==> config.mk <==
export PLATFORM = asap7
export DESIGN_NAME = fc_pingpong_ctrl
export DESIGN_NICKNAME = d
export VERILOG_FILES = /design/src/rtl/fc_pingpong_ctrl.sv
export SDC_FILE = /design/constraint.sdc
export NUM_CORES = 1
export LEC_CHECK = 0
export BUFFER_PORTS_ARGS = -buffer_cell BUFx2_ASAP7_75t_R
export CORE_ASPECT_RATIO = 0.5
export CORE_MARGIN = 1.2
export CORE_UTILIZATION = 30
export CORNER = BC
export CTS_BUF_LIST = BUFx4_ASAP7_75t_R
export CTS_CLUSTER_DIAMETER = 5
export DETAILED_ROUTE_END_ITERATION = 8
export GPL_ROUTABILITY_DRIVEN = 0
export SKIP_LAST_GASP = 1
export SLEW_MARGIN = 0
export SYNTH_ARGS = -nofsm -noshare
export SYNTH_HDL_FRONTEND = slang
export SYNTH_SLANG_ARGS = --single-unit
export TNS_END_PERCENT = 5
==> constraint.sdc <==
# times in ps, capacitances in fF
create_clock -name clk -period 210 [get_ports clk]
set_input_delay 42 -clock clk [delete_from_list [all_inputs] [get_ports clk]]
set_output_delay 42 -clock clk [all_outputs]
set_load 5 [all_outputs]
==> src/rtl/fc_pingpong_ctrl.sv <==
// Ping-pong sequencer for the fully-connected layer: a loader fills one vector bank
// while the compute FSM walks the other bank against the M x N weight ROM.
module fc_pingpong_ctrl #(
    parameter int M         = 4,
    parameter int N         = 8,
    parameter int LOGSIZE_M = $clog2(M*N),
    parameter int LOGSIZE_N = $clog2(N)
) (
    input  logic                 clk,
    input  logic                 reset,
    input  logic                 input_valid,
    output logic                 input_ready,
    input  logic                 output_ready,
    output logic                 output_valid,
    output logic                 wr_en_x,
    output logic [LOGSIZE_N:0]   wr_addr_x,
    output logic [LOGSIZE_N:0]   rd_addr_x,
    output logic [LOGSIZE_M-1:0] addr_w,
    output logic                 clear_acc,
    output logic                 en_acc
);

    // state | meaning
    // IDLE  | waiting for the read bank to become full
    // CLEAR | one-cycle accumulator clear for the current row
    // MAC   | N issue cycles, j = 0..N-1
    // DRAIN | last accumulate lands (read latency 1)
    // OUT   | result presented until output_ready
    typedef enum logic [2:0] {IDLE, CLEAR, MAC, DRAIN, OUT} state_t;

    localparam int ROW_W = (M > 1) ? $clog2(M) : 1;
    localparam logic [LOGSIZE_N-1:0] LAST_J     = LOGSIZE_N'(N-1);
    localparam logic [ROW_W-1:0]     LAST_ROW   = ROW_W'(M-1);
    localparam logic [LOGSIZE_M-1:0] ROW_STRIDE = LOGSIZE_M'(N);

    state_t               state;
    logic [1:0]           full;
    logic                 wb;
    logic                 rb;
    logic [LOGSIZE_N-1:0] wcnt;
    logic [LOGSIZE_N-1:0] j;
    logic [ROW_W-1:0]     row;

    logic load_last;
    logic out_hs;
    logic release_bank;
    logic start;

    assign input_ready  = ~reset & ~full[wb];
    assign wr_en_x      = input_valid & input_ready;
    assign wr_addr_x    = {wb, wcnt};
    assign load_last    = wr_en_x & (wcnt == LAST_J);
    assign out_hs       = (state == OUT) & output_ready;
    assign release_bank = out_hs & (row == LAST_ROW);
    // Look through the final write so compute starts the cycle right after it.
    assign start        = full[rb] | (load_last & (wb == rb));

    always_ff @(posedge clk or posedge reset) begin
        if (reset) begin
            full <= 2'b00;
            wb   <= 1'b0;
            wcnt <= '0;
        end else begin
            if (wr_en_x) begin
                if (load_last) begin
                    full[wb] <= 1'b1;
                    wb       <= ~wb;
                    wcnt     <= '0;
                end else begin
                    wcnt <= wcnt + 1'b1;
                end
            end
            // Loader and compute always target different banks here.
            if (release_bank) full[rb] <= 1'b0;
        end
    end

    always_ff @(posedge clk or posedge reset) begin
        if (reset) begin
            state        <= IDLE;
            rb           <= 1'b0;
            row          <= '0;
            j            <= '0;
            clear_acc    <= 1'b0;
            en_acc       <= 1'b0;
            output_valid <= 1'b0;
            rd_addr_x    <= '0;
            addr_w       <= '0;
        end else begin
            clear_acc <= 1'b0;
            en_acc    <= (state == MAC);
            case (state)
                IDLE: begin
                    if (start) begin
                        row       <= '0;
                        clear_acc <= 1'b1;
                        state     <= CLEAR;
                    end
                end
                CLEAR: begin
                    j         <= '0;
                    rd_addr_x <= {rb, {LOGSIZE_N{1'b0}}};
                    addr_w    <= LOGSIZE_M'(row) * ROW_STRIDE;
                    state     <= MAC;
                end
                MAC: begin
                    if (j == LAST_J) begin
                        state <= DRAIN;
                    end else begin
                        j         <= j + 1'b1;
                        rd_addr_x <= {rb, j + 1'b1};
                        addr_w    <= addr_w + 1'b1;
                    end
                end
                DRAIN: begin
                    output_valid <= 1'b1;
                    state        <= OUT;
                end
                OUT: begin
                    if (output_ready) begin
                        output_valid <= 1'b0;
                        if (row == LAST_ROW) begin
                            rb    <= ~rb;
                            state <= IDLE;
                        end else begin
                            row       <= row + 1'b1;
                            clear_acc <= 1'b1;
                            state     <= CLEAR;
                        end
                    end
                end
                default: state <= IDLE;
            endcase
        end
    end

endmodule

# Word level (Yosys, flattened, before mapping)
# Index checks and enable logic that the tools add are counted.
dict set report op_classes {
  addsub 4
  order_cmp 4
  n_eq_ne 13
  muxes 33
  n_bitwise 14
  reduce_logical 12
}
# cell count
set ops {}
lappend ops {{2-to-1 mux 3 bit} 5}
lappend ops {{one-hot mux 3 bit (5 select lines)} 1}
lappend ops {{2-to-1 mux 2 bit} 6}
lappend ops {{2-to-1 mux 1 bit} 11}
lappend ops {{one-hot mux 5 bit (2 select lines)} 1}
lappend ops {{== test 3 bit, second input constant} 3}
lappend ops {{!= test 2 bit, second input constant} 4}
lappend ops {{one-hot mux 4 bit (2 select lines)} 1}
lappend ops {{adder 3 x 1 -> 3 bit, second input constant} 2}
lappend ops {{bitwise AND 1 bit} 6}
lappend ops {{== test 3 x 2 -> 1 bit, second input constant} 2}
lappend ops {{one-hot mux 3 bit (2 select lines)} 1}
lappend ops {{AND reduction 2 bit} 3}
lappend ops {{AND reduction 3 bit} 2}
lappend ops {{nonzero test 2 bit} 3}
lappend ops {{adder 5 x 1 -> 5 bit, second input constant} 1}
lappend ops {{2-to-1 mux 5 bit} 1}
lappend ops {{< comparator 1 x 2 -> 1 bit, second input constant} 2}
lappend ops {{2-to-1 mux 4 bit} 1}
lappend ops {{NOT 1 bit} 4}
lappend ops {{one-hot mux 1 bit (2 select lines)} 2}
lappend ops {{one-hot mux 2 bit (2 select lines)} 1}
lappend ops {{AND reduction 4 bit} 1}
lappend ops {{== test 3 x 1 -> 1 bit, second input constant} 1}
lappend ops {{other kinds (12)} 15}
dict set report totals {
  register_bits 27
  word_cells 92
}

# Longest topological paths before layout
# Gate-level depths: netlist of run 1.
dict set report logic_depth {
  word_depth 10
  ltp_mapped 7
}

# Worst setup path after synthesis of run 1
# OpenSTA, ideal clock, no wires.
dict set report synth_timing {
  path_kind {reg2out}
  from {reg wb}
  to {out wr_en_x}
  t_arrival_ps 137.5
  required_ps 168.0
  path_slack_ps 30.5
  stages_incl_launch_ff 5
  path_buffers 0
  cell_sequence {DFFASRHQNx1 AND2x2 AOI21x1 NOR2x1 AND2x2}
}
dict set report synth_via {
  elab_chain_cells 5
}
# element line_no
set synth_lines {}
lappend synth_lines {{start, declared} 38} ;# logic wb;
lappend synth_lines {{start signal, assigned} 67} ;# wb <= ~wb;
lappend synth_lines {{2-to-1 mux 1 bit (implied by the code) (2 in series)} 49} ;# assign input_ready = ~reset & ~full[wb];
lappend synth_lines {{NOT 1 bit} 49}
lappend synth_lines {{bitwise AND 1 bit} 49}
lappend synth_lines {{via input_ready} 12} ;# output logic input_ready,
lappend synth_lines {{bitwise AND 1 bit} 50} ;# assign wr_en_x = input_valid & input_ready;
lappend synth_lines {{end, declared} 15} ;# output logic wr_en_x,
# The timed path passes the listed nets, and every way through them passes these cells. The select of a mux whose other input is x is not followed.

# Worst setup path in the final report of run 1
dict set report layout_timing {
  from {reg wb}
  to {out wr_en_x}
}
dict set report layout_via {
  elab_chain_cells 5
}
# element line_no
set layout_lines {}
lappend layout_lines {{2-to-1 mux 1 bit (implied by the code) (2 in series)} 49}
lappend layout_lines {{NOT 1 bit} 49}
lappend layout_lines {{bitwise AND 1 bit} 49}
lappend layout_lines {{bitwise AND 1 bit} 50}
# Every way passes these cells. The select of a mux whose other input is x is not followed.

==> impl_metrics.csv, run 1 <==
group,metric,value,unit
outcome,status,"complete, no violations",
synthesis,ys.flop_type,"DFFASRHQNx1",
synthesis,async_reset_ff_share,100,%
finish,synthToLayoutAreaGrowth,21.0,%
sta,setup-violations-final,0,
finish,stdcell_count,226,
power_and_ir_drop,pwr_density_cell,47800,nW/µm²
critical_path,critPathMaxFanout,3,
power_and_ir_drop,fin_total_pwr,1.14,mW
finish,layout-drive-gt1-share,34.9,%
critical_path,reg2regPathDepth,6,
clock_network,path_clk_slew,19,ps
drt,wl_m2,143,µm
critical_path,rr_startpoint,"wb",
drt,ant_nets,0,
drt,m3WireLength,143,µm
critical_path,critPathTopFamily,"flip-flops",
clock_network,cts_sinks,24,
synthesis,ys.warnings.count,1,
critical_path,cp-start-kind,"flip-flop",
clock_network,cts-root-buf,"BUFx4",
clock_network,cts_max_level,1,
global_route,grt_max_degree,18,
sta,slew_headroom,84.6,%
power_and_ir_drop,p_leak,11.3,nW
sta,timing.fmax,4.79,GHz
drt,vias,1305,
finish,layout_common_cells,"DFFASRHQNx1 (24), TIEHIx1 (24), INVx1 (22), BUFx2 (20)",
clock_network,numCtsBuffers,3,
critical_path,arrival,167,ps
sta,hold_viol,0,
placed_design,portBuffers,21,
placed_design,dp_hpwl,255,µm
run,cap_violations,0,
die,ios,22,
sta,final-max-slew-violation-count,0,
sta,max_slew.worst_pin.slew,49.4,ps
power_and_ir_drop,ir_worst_vdd,0.00780,V
drt,dr.pass1.iters,2,
synthesis,syn_area,19.6,µm²
clock_network,cts_max_path_buffers,2,
synthesis,syn_area_per_cell,0.144,µm²
critical_path,crit_type,"flip-flop to output port",
synthesis,synth_seq_cells,24,
critical_path,cp_num_cells,5,
critical_path,crit_required,168,ps
synthesis,synth_cell_types,31,
sta,grt_setup_unrepaired,"yes",
sta,skew,1.82,ps
die,fp.coreArea,61.5,µm²
critical_path,worst-path-buf-inv,1,
drt,wl_per_cell,1.45,µm
placed_design,dpl.cell_count,220,
drt,top_layer,"M5",
critical_path,slowest_stage,"DFFASRHQNx1",
critical_path,reg2reg_slack,23,ps
placed_design,dpl_cell_area,23.2,µm²
drt,drc,0,
drt,wl,327,µm
finish,nNetsFinal,192,
critical_path,end_kind,"output port",
finish,antenna_cells,0,
die,die_width,13.8,µm
clock_network,cts_hold_buffers,0,
sta,fin_crit_sh,99.4,%
finish,final_util,38.6,%
finish,fin_area,23.8,µm²
critical_path,cp_common_cell,"AND2x2",
sta,fin_setup_tns,0,ps
global_route,grt_pass1_vias,1205,
finish,fill_cells,302,
die,num_rows,20,
synthesis,seq_area_frac_synth,46.4,%
drt,first_iter_violations,14,
sta,period_minus_slack,209,ps
global_route,grt_pass1_wl,539,µm
drt,drt-vias-per-instance,5.77,
critical_path,worstPathCellList,"AND2x2 > AOI21x1 > NOR2x1 > AND2x2 > BUFx3",
synthesis,synth_cells,136,
die,start_util,31.9,%
global_route,grt-ovfl-total,0,
drt,wl_m4,20,µm
global_route,grt_usage,3.65,%
critical_path,max_stage_delay,50,ps
clock_network,cts_tree,"built",
die,dieArea,112,µm²
worst_hold_path,hold_path_class,"input pin to asynchronous set/reset pin",
critical_path,worst_r2r_endpoint,"state[0]",
die,die_y,8.12,µm
clock_network,clkLatencyLatePin,40,ps
kinds of logic after synthesis:
group	synth area share (%)
compound gates	19.4
xor+xnor	4.98
buf+inv	9.29
flops	46.4
other cells	0.223
simple gates	19.8
per-layer routing:
layer,up-vias,track usage (%)
M7,-,0
M6,0,0
M5,0,1.69
M4,17,1.50
M3,60,6.63
M2,705,8.15
M1,523,-
sequential cells by signal (all words and copies together) (netlist names), 2 cells and up:
register	cells
addr_w	5
rd_addr_x	4
state	3
wcnt	3
full	2
row	2
cells in the mapped netlist, types with 2 or more instances:
cell	instances	area [µm²]
AND2x2	6	0.525
AND3x1	6	0.525
AO21x1	5	0.437
AOI21x1	7	0.816
BUFx6f	3	0.437
DFFASRHQNx1	24	9.10
INVx1	22	0.962
INVx2	3	0.175
NAND2x1	5	0.437
NOR2x1	4	0.350
OA211x2	3	0.350
OA21x2	9	0.919
OAI21x1	6	0.700
OAI22x1	2	0.292
OR2x2	2	0.175
OR3x1	8	0.700
OR3x2	2	0.204
OR4x1	3	0.306
XNOR2x2	4	0.642
worst max-delay path by stage:
stage                 from       end  slack, ps
4_1_cts                 wb   wr_en_x        0.7
5_1_grt                 wb   wr_en_x         -6
3_5_place_dp   input_valid  state[0]         22
3_3_place_gp   input_valid  state[0]         24
6_report                wb   wr_en_x          1
2_1_floorplan           wb   wr_en_x         30
metrics by stage:
stage               hold WS (ps)  setup WS, ps
floorplan                   37.3          30.5
global placement            39.0          24.4
detailed placement          38.3          22.2
CTS                         14.1         0.673
global route                14.5         -6.09
finish                      14.0          1.20
cell type report:
cell class                      count  area (µm²)  area share (%)
Clock buffer                        3       0.306            1.29
Inverter                           26        1.22            5.16
Multi-Input combinational cell     80        8.66            36.5
Sequential cell                    24        9.10            38.3
Tap cell                           40        1.17            4.91
Tie cell                           24        1.05            4.42
Timing Repair Buffer               29        2.25            9.45
where the power goes:
| group | switching [mW] | internal (mW) |
|---|---|---|
| Combinational | 0.368 | 0.316 |
| Clock | 0.0509 | 0.0347 |
| Sequential | 0.0879 | 0.279 |
| Total | 0.507 | 0.629 |
worst register-to-register path, delay by kind of cell, from the launching register on:
| kind | cells | stage delay, ps |
|---|---|---|
| and+or+nand+nor | 3 | 81 |
| DFF | 1 | 49 |
| AOI/OAI and AO/OA | 2 | 27 |
| buffers and inverters | 1 | 18 |
timing repair:
action / in CTS / in global routing
pin swaps: 1 / 0
resized for setup: 1 / 0
setup buffers: 2 / 1
setup endpoints to repair: 2 / 1
No activity file was read; power rests on OpenSTA's default activity.
==> inputs of run 2 (changes only) <==
==> constraint.sdc (replaced) <==
# times in ps, capacitances in fF
create_clock -name clk -period 210 [get_ports clk]
set_input_delay 10.5 -clock clk [delete_from_list [all_inputs] [get_ports clk]]
set_output_delay 10.5 -clock clk [all_outputs]
set_load 5 [all_outputs]
==> impl_metrics.csv, run 2 (same netlist as run 1, synthesis figures left out) <==
group,metric,value,unit
sta,setup-violations-final,0,
clock_network,cts_sinks,24,
sta,timing.fmax,5.15,GHz
die,die_y,8.12,µm
placed_design,dpl_cell_area,23.1,µm²
clock_network,clkLatencyLatePin,40,ps
sta,setup_ws,15.7,ps
sta,fin_setup_tns,0,ps
die,start_util,31.9,%
finish,nNetsFinal,191,
worst_hold_path,hold_path_class,"input pin to flip-flop",
sta,fin_crit_sh,92.5,%
critical_path,worstPathCellList,"AND2x2 > AOI21x1 > NOR2x1 > AND2x2 > BUFx2",
sta,skew,2.18,ps
drt,first_iter_violations,12,
sta,grt_setup_unrepaired,"no",
finish,layout-drive-gt1-share,34.9,%
clock_network,cts-root-buf,"BUFx4",
drt,wl,329,µm
critical_path,max_stage_delay,54,ps
global_route,grt_pass1_wl,563,µm
finish,antenna_cells,0,
drt,drc,0,
finish,largest_register_ffs,5,
clock_network,postCtsSetupBuffers,0,
drt,ant_nets,0,
sta,final-max-slew-violation-count,0,
critical_path,critPathMaxFanout,4,
drt,drt-vias-per-instance,5.81,
die,die_width,13.8,µm
die,dieArea,112,µm²
global_route,grt_usage,3.78,%
finish,layout_common_cells,"DFFASRHQNx1 (24), TIEHIx1 (24), BUFx2 (24), INVx1 (22), OA21x2 (9)",
critical_path,cp-start-kind,"flip-flop",
critical_path,cp_common_cell,"AND2x2",
die,num_rows,20,
finish,reg_top3,"addr_w (5), rd_addr_x (4)",
global_route,grt_max_degree,25,
critical_path,crit_type,"flip-flop to output port",
sta,period_minus_slack,194,ps
clock_network,cts_tree,"built",
global_route,grt_pass1_vias,1256,
drt,dr.pass1.iters,3,
sta,hold_viol,0,
run,cap_violations,0,
critical_path,end_kind,"output port",
die,fp.coreArea,61.5,µm²
critical_path,slowest_stage,"DFFASRHQNx1",
global_route,grt-ovfl-total,0,
finish,multi_input_area,8.66,µm²
clock_network,cts_max_path_buffers,2,
placed_design,portBuffers,21,
finish,largest-register,"addr_w",
die,ios,22,
finish,stdcell_count,226,
drt,wl_per_cell,1.46,µm
finish,synthToLayoutAreaGrowth,20.6,%
clock_network,numCtsBuffers,3,
drt,vias,1314,
power_and_ir_drop,pwr_density_cell,47500,nW/µm²
critical_path,crit_required,200,ps
critical_path,arrival,184,ps
sta,max_slew.worst_pin.slew,148,ps
placed_design,pre_cts_ws,29.2,ps
outcome,status,"complete, no violations",
sta,slew_headroom,53.9,%
placed_design,dp_hpwl,258,µm
clock_network,cts_max_level,1,
power_and_ir_drop,p_leak,11.1,nW
finish,fin_area,23.7,µm²
finish,seqCellArea,9.10,µm²
power_and_ir_drop,ir_worst_vdd,0.00830,V
placed_design,dpl.cell_count,219,
finish,fill_cells,328,
clock_network,path_clk_slew,20,ps
[run 2: worst paths after layout]
| check | start | to | slack [ps] | depth (start not counted) |
|---|---|---|---|---|
| max in group asynchronous | reset | row[1] | 163 | 3 |
| setup / recovery | wb | wr_en_x | 16 | 5 |
| hold / removal | output_ready | state[2] | 9 | 4 |
| hold reg to reg | addr_w[4] | addr_w[4] | 39 | 1 |
| min in group asynchronous | reset | wcnt[1] | 20 | 3 |
| setup reg to reg | wcnt[0] | state[0] | 28 | 4 |
[run 2: layout make-up]
type	count	area share (%)
timing repair buffer	28	8.87
multi-input combinational	80	36.6
tap	40	4.93
clock inverter	1	0.246
inverter	26	5.18
clock buffer	3	1.29
tie	24	4.44
sequential	24	38.4
[run 2: repair_timing]
action	4_1_cts	5_1_grt
hold buffers	2	1
hold endpoints to repair	2	1
gates resized for setup	0	0
[run 2: metal layers]
layer  up-vias  wire length (µm)  GRT usage [%]
M2         730               135           8.30
M1         522                 -              -
M7           -                 0              0
M5           0                17           1.62
M4          17                18           1.50
M3          45               158           7.16
M6           0                 0              0
[run 2: metrics by stage]
stage	power (mW)	utilization (%)	hold slack, ps
floorplan	0.956	-	21.0
global route	1.17	38.5	9.04
finish	1.12	38.5	9.35
detailed placement	1.04	37.5	39.0
global placement	1.04	37.5	38.8
CTS	1.13	38.3	0.0718
[run 2: worst max-delay path, delay by kind of cell (launching register included)]
kind                   cells  cell delay (ps)
AND/OR/NAND/NOR            3               52
AO/OA/AOI/OAI              1               17
buffers and inverters      1               19
flip-flops                 1               54
[run 2: power breakdown]
group	internal [mW]	switching [mW]
combinational	0.302	0.364
sequential	0.279	0.0889
clock	0.0361	0.0530
total	0.617	0.506
==> inputs of run 3 (changes only) <==
RECOVER_POWER = 50   (was unset)
==> impl_metrics.csv, run 3 (same netlist as run 1, synthesis figures left out) <==
group,metric,value,unit
outcome,status,"complete, no violations",
clock_network,cts_sinks,24,
sta,skew,2.47,ps
sta,max_slew.worst_pin.slew,148,ps
sta,setup-violations-final,0,
finish,fill_cells,330,
sta,grt_setup_unrepaired,"no",
clock_network,numCtsBuffers,3,
worst_hold_path,hold_end,"state[2]",
placed_design,dp_hpwl,258,µm
clock_network,cts-root-buf,"BUFx4",
finish,layout_common_cells,"BUFx2 (26), DFFASRHQNx1 (24), TIEHIx1 (24), INVx1 (23), OA21x2 (9)",
critical_path,worst_r2r_endpoint,"state[0]",
drt,first_iter_violations,19,
sta,hold_viol,0,
critical_path,crit_required,200,ps
finish,largest-register,"addr_w",
finish,synthToLayoutAreaGrowth,20.4,%
global_route,grt_max_degree,25,
critical_path,reg2reg_slack,27,ps
clock_network,cts_max_path_buffers,2,
finish,nNetsFinal,191,
finish,final_util,38.4,%
drt,ant_nets,0,
clock_network,path_clk_slew,20,ps
critical_path,slowest_stage,"DFFASRHQNx1",
finish,antenna_cells,0,
critical_path,cp_common_cell,"AND2x2",
critical_path,max_stage_delay,54,ps
drt,vias,1329,
sta,final-max-slew-violation-count,0,
drt,wl,331,µm
power_and_ir_drop,pwr_density_cell,47400,nW/µm²
die,fp.coreArea,61.5,µm²
critical_path,critPathMaxFanout,4,
clock_network,cts_hold_buffers,2,
power_and_ir_drop,fin_total_pwr,1.12,mW
critical_path,crit_type,"flip-flop to output port",
finish,largest_register_ffs,5,
critical_path,reg2regPathDepth,4,
placed_design,dpl.cell_count,219,
global_route,grt_pass1_vias,1256,
sta,slew_headroom,53.7,%
clock_network,cts_resized,0,
finish,layout-drive-gt1-share,34.4,%
sta,hold_ws,9.20,ps
die,die_width,13.8,µm
critical_path,critPathTopFamily,"flip-flops",
sta,fin_setup_tns,0,ps
drt,wl_m4,17,µm
finish,final_common_cell,"BUFx2",
finish,reg_top3,"addr_w (5), rd_addr_x (4)",
clock_network,postCtsSetupBuffers,0,
drt,dr.pass1.iters,4,
clock_network,cts_max_level,1,
sta,period_minus_slack,194,ps
global_route,grt_usage,3.78,%
critical_path,end_kind,"output port",
die,start_util,31.9,%
critical_path,cp-start-kind,"flip-flop",
placed_design,portBuffers,21,
die,die_y,8.12,µm
clock_network,cts_tree,"built",
worst_hold_path,hold_path_class,"input pin to flip-flop",
power_and_ir_drop,ir_worst_vdd,0.00830,V
run,cap_violations,0,
finish,stdcell_count,226,
clock_network,clkLatencyLatePin,40,ps
critical_path,arrival,184,ps
critical_path,cp-startpoint,"wb",
worst_hold_path,hold_depth,4,
critical_path,rr_startpoint,"wcnt[0]",
sta,timing.fmax,5.15,GHz
critical_path,worstPathCellList,"AND2x2 > AOI21x1 > NOR2x1 > AND2x2 > BUFx2",
drt,drc,0,
worst_hold_path,hp-start,"output_ready",
drt,wl_per_cell,1.46,µm
die,dieArea,112,µm²
power_and_ir_drop,p_leak,11.0,nW
die,ios,22,
drt,drt-vias-per-instance,5.88,
sta,fin_crit_sh,92.5,%
die,num_rows,20,
drt,wl_m2,137,µm
critical_path,worst-path-buf-inv,1,
global_route,grt-ovfl-total,0,
drt,m3WireLength,158,µm
global_route,grt_pass1_wl,563,µm
drt,top_layer,"M5",
## run 3: cell types whose count changed in the layout (fill, tap and decap cells not counted)
cell   previous run  this run
BUFx3             4         2
BUFx2            24        26
INVx1            22        23
INVx2             4         3
## run 3: worst register-to-register path, delay by kind of cell (launching register included)
family	cells	stage delay (ps)
AOI/OAI and AO/OA	1	19
DFF	1	53
and+or+nand+nor	3	98
## run 3: final cells by class
type / instances / area [µm²] / area share, %
clock buffers: 3 / 0.306 / 1.30
clock inverters: 1 / 0.0583 / 0.247
inverters: 26 / 1.21 / 5.12
multi-input cells: 80 / 8.66 / 36.7
flip-flops and latches: 24 / 9.10 / 38.5
well taps: 40 / 1.17 / 4.94
tie cells: 24 / 1.05 / 4.44
repair buffers: 28 / 2.07 / 8.77
## run 3: where the power goes
| part | switching [mW] | internal (mW) | total, mW |
|---|---|---|---|
| clock network | 0.0540 | 0.0362 | 0.0902 |
| registers | 0.0890 | 0.279 | 0.368 |
| logic | 0.364 | 0.299 | 0.663 |
| total | 0.507 | 0.614 | 1.12 |
## run 3: metal layers
metal	up-vias	GRT usage (%)
M3	46	7.16
M5	0	1.62
M7	-	0
M1	522	-
M6	0	0
M2	744	8.30
M4	17	1.50
## run 3: how the worst max path moves through the flow
stage	slack, ps	cells past startpoint	to
6_report	16	5	wr_en_x
5_1_grt	10	5	wr_en_x
4_1_cts	15	5	wr_en_x
3_5_place_dp	29	5	addr_w[2]
3_3_place_gp	29	5	state[0]
2_1_floorplan	34	6	state[0]
## run 3: through the flow
| stage | instance area [µm²] | worst slack (ps) |
|---|---|---|
| 5_1_grt | 23.6 | 9.75 |
| 6_report | 23.6 | 15.8 |
| 3_3_place_gp | 23.1 | 29.5 |
| 4_1_cts | 23.6 | 14.8 |
| 2_1_floorplan | 20.6 | 34.1 |
| 3_5_place_dp | 23.1 | 29.2 |
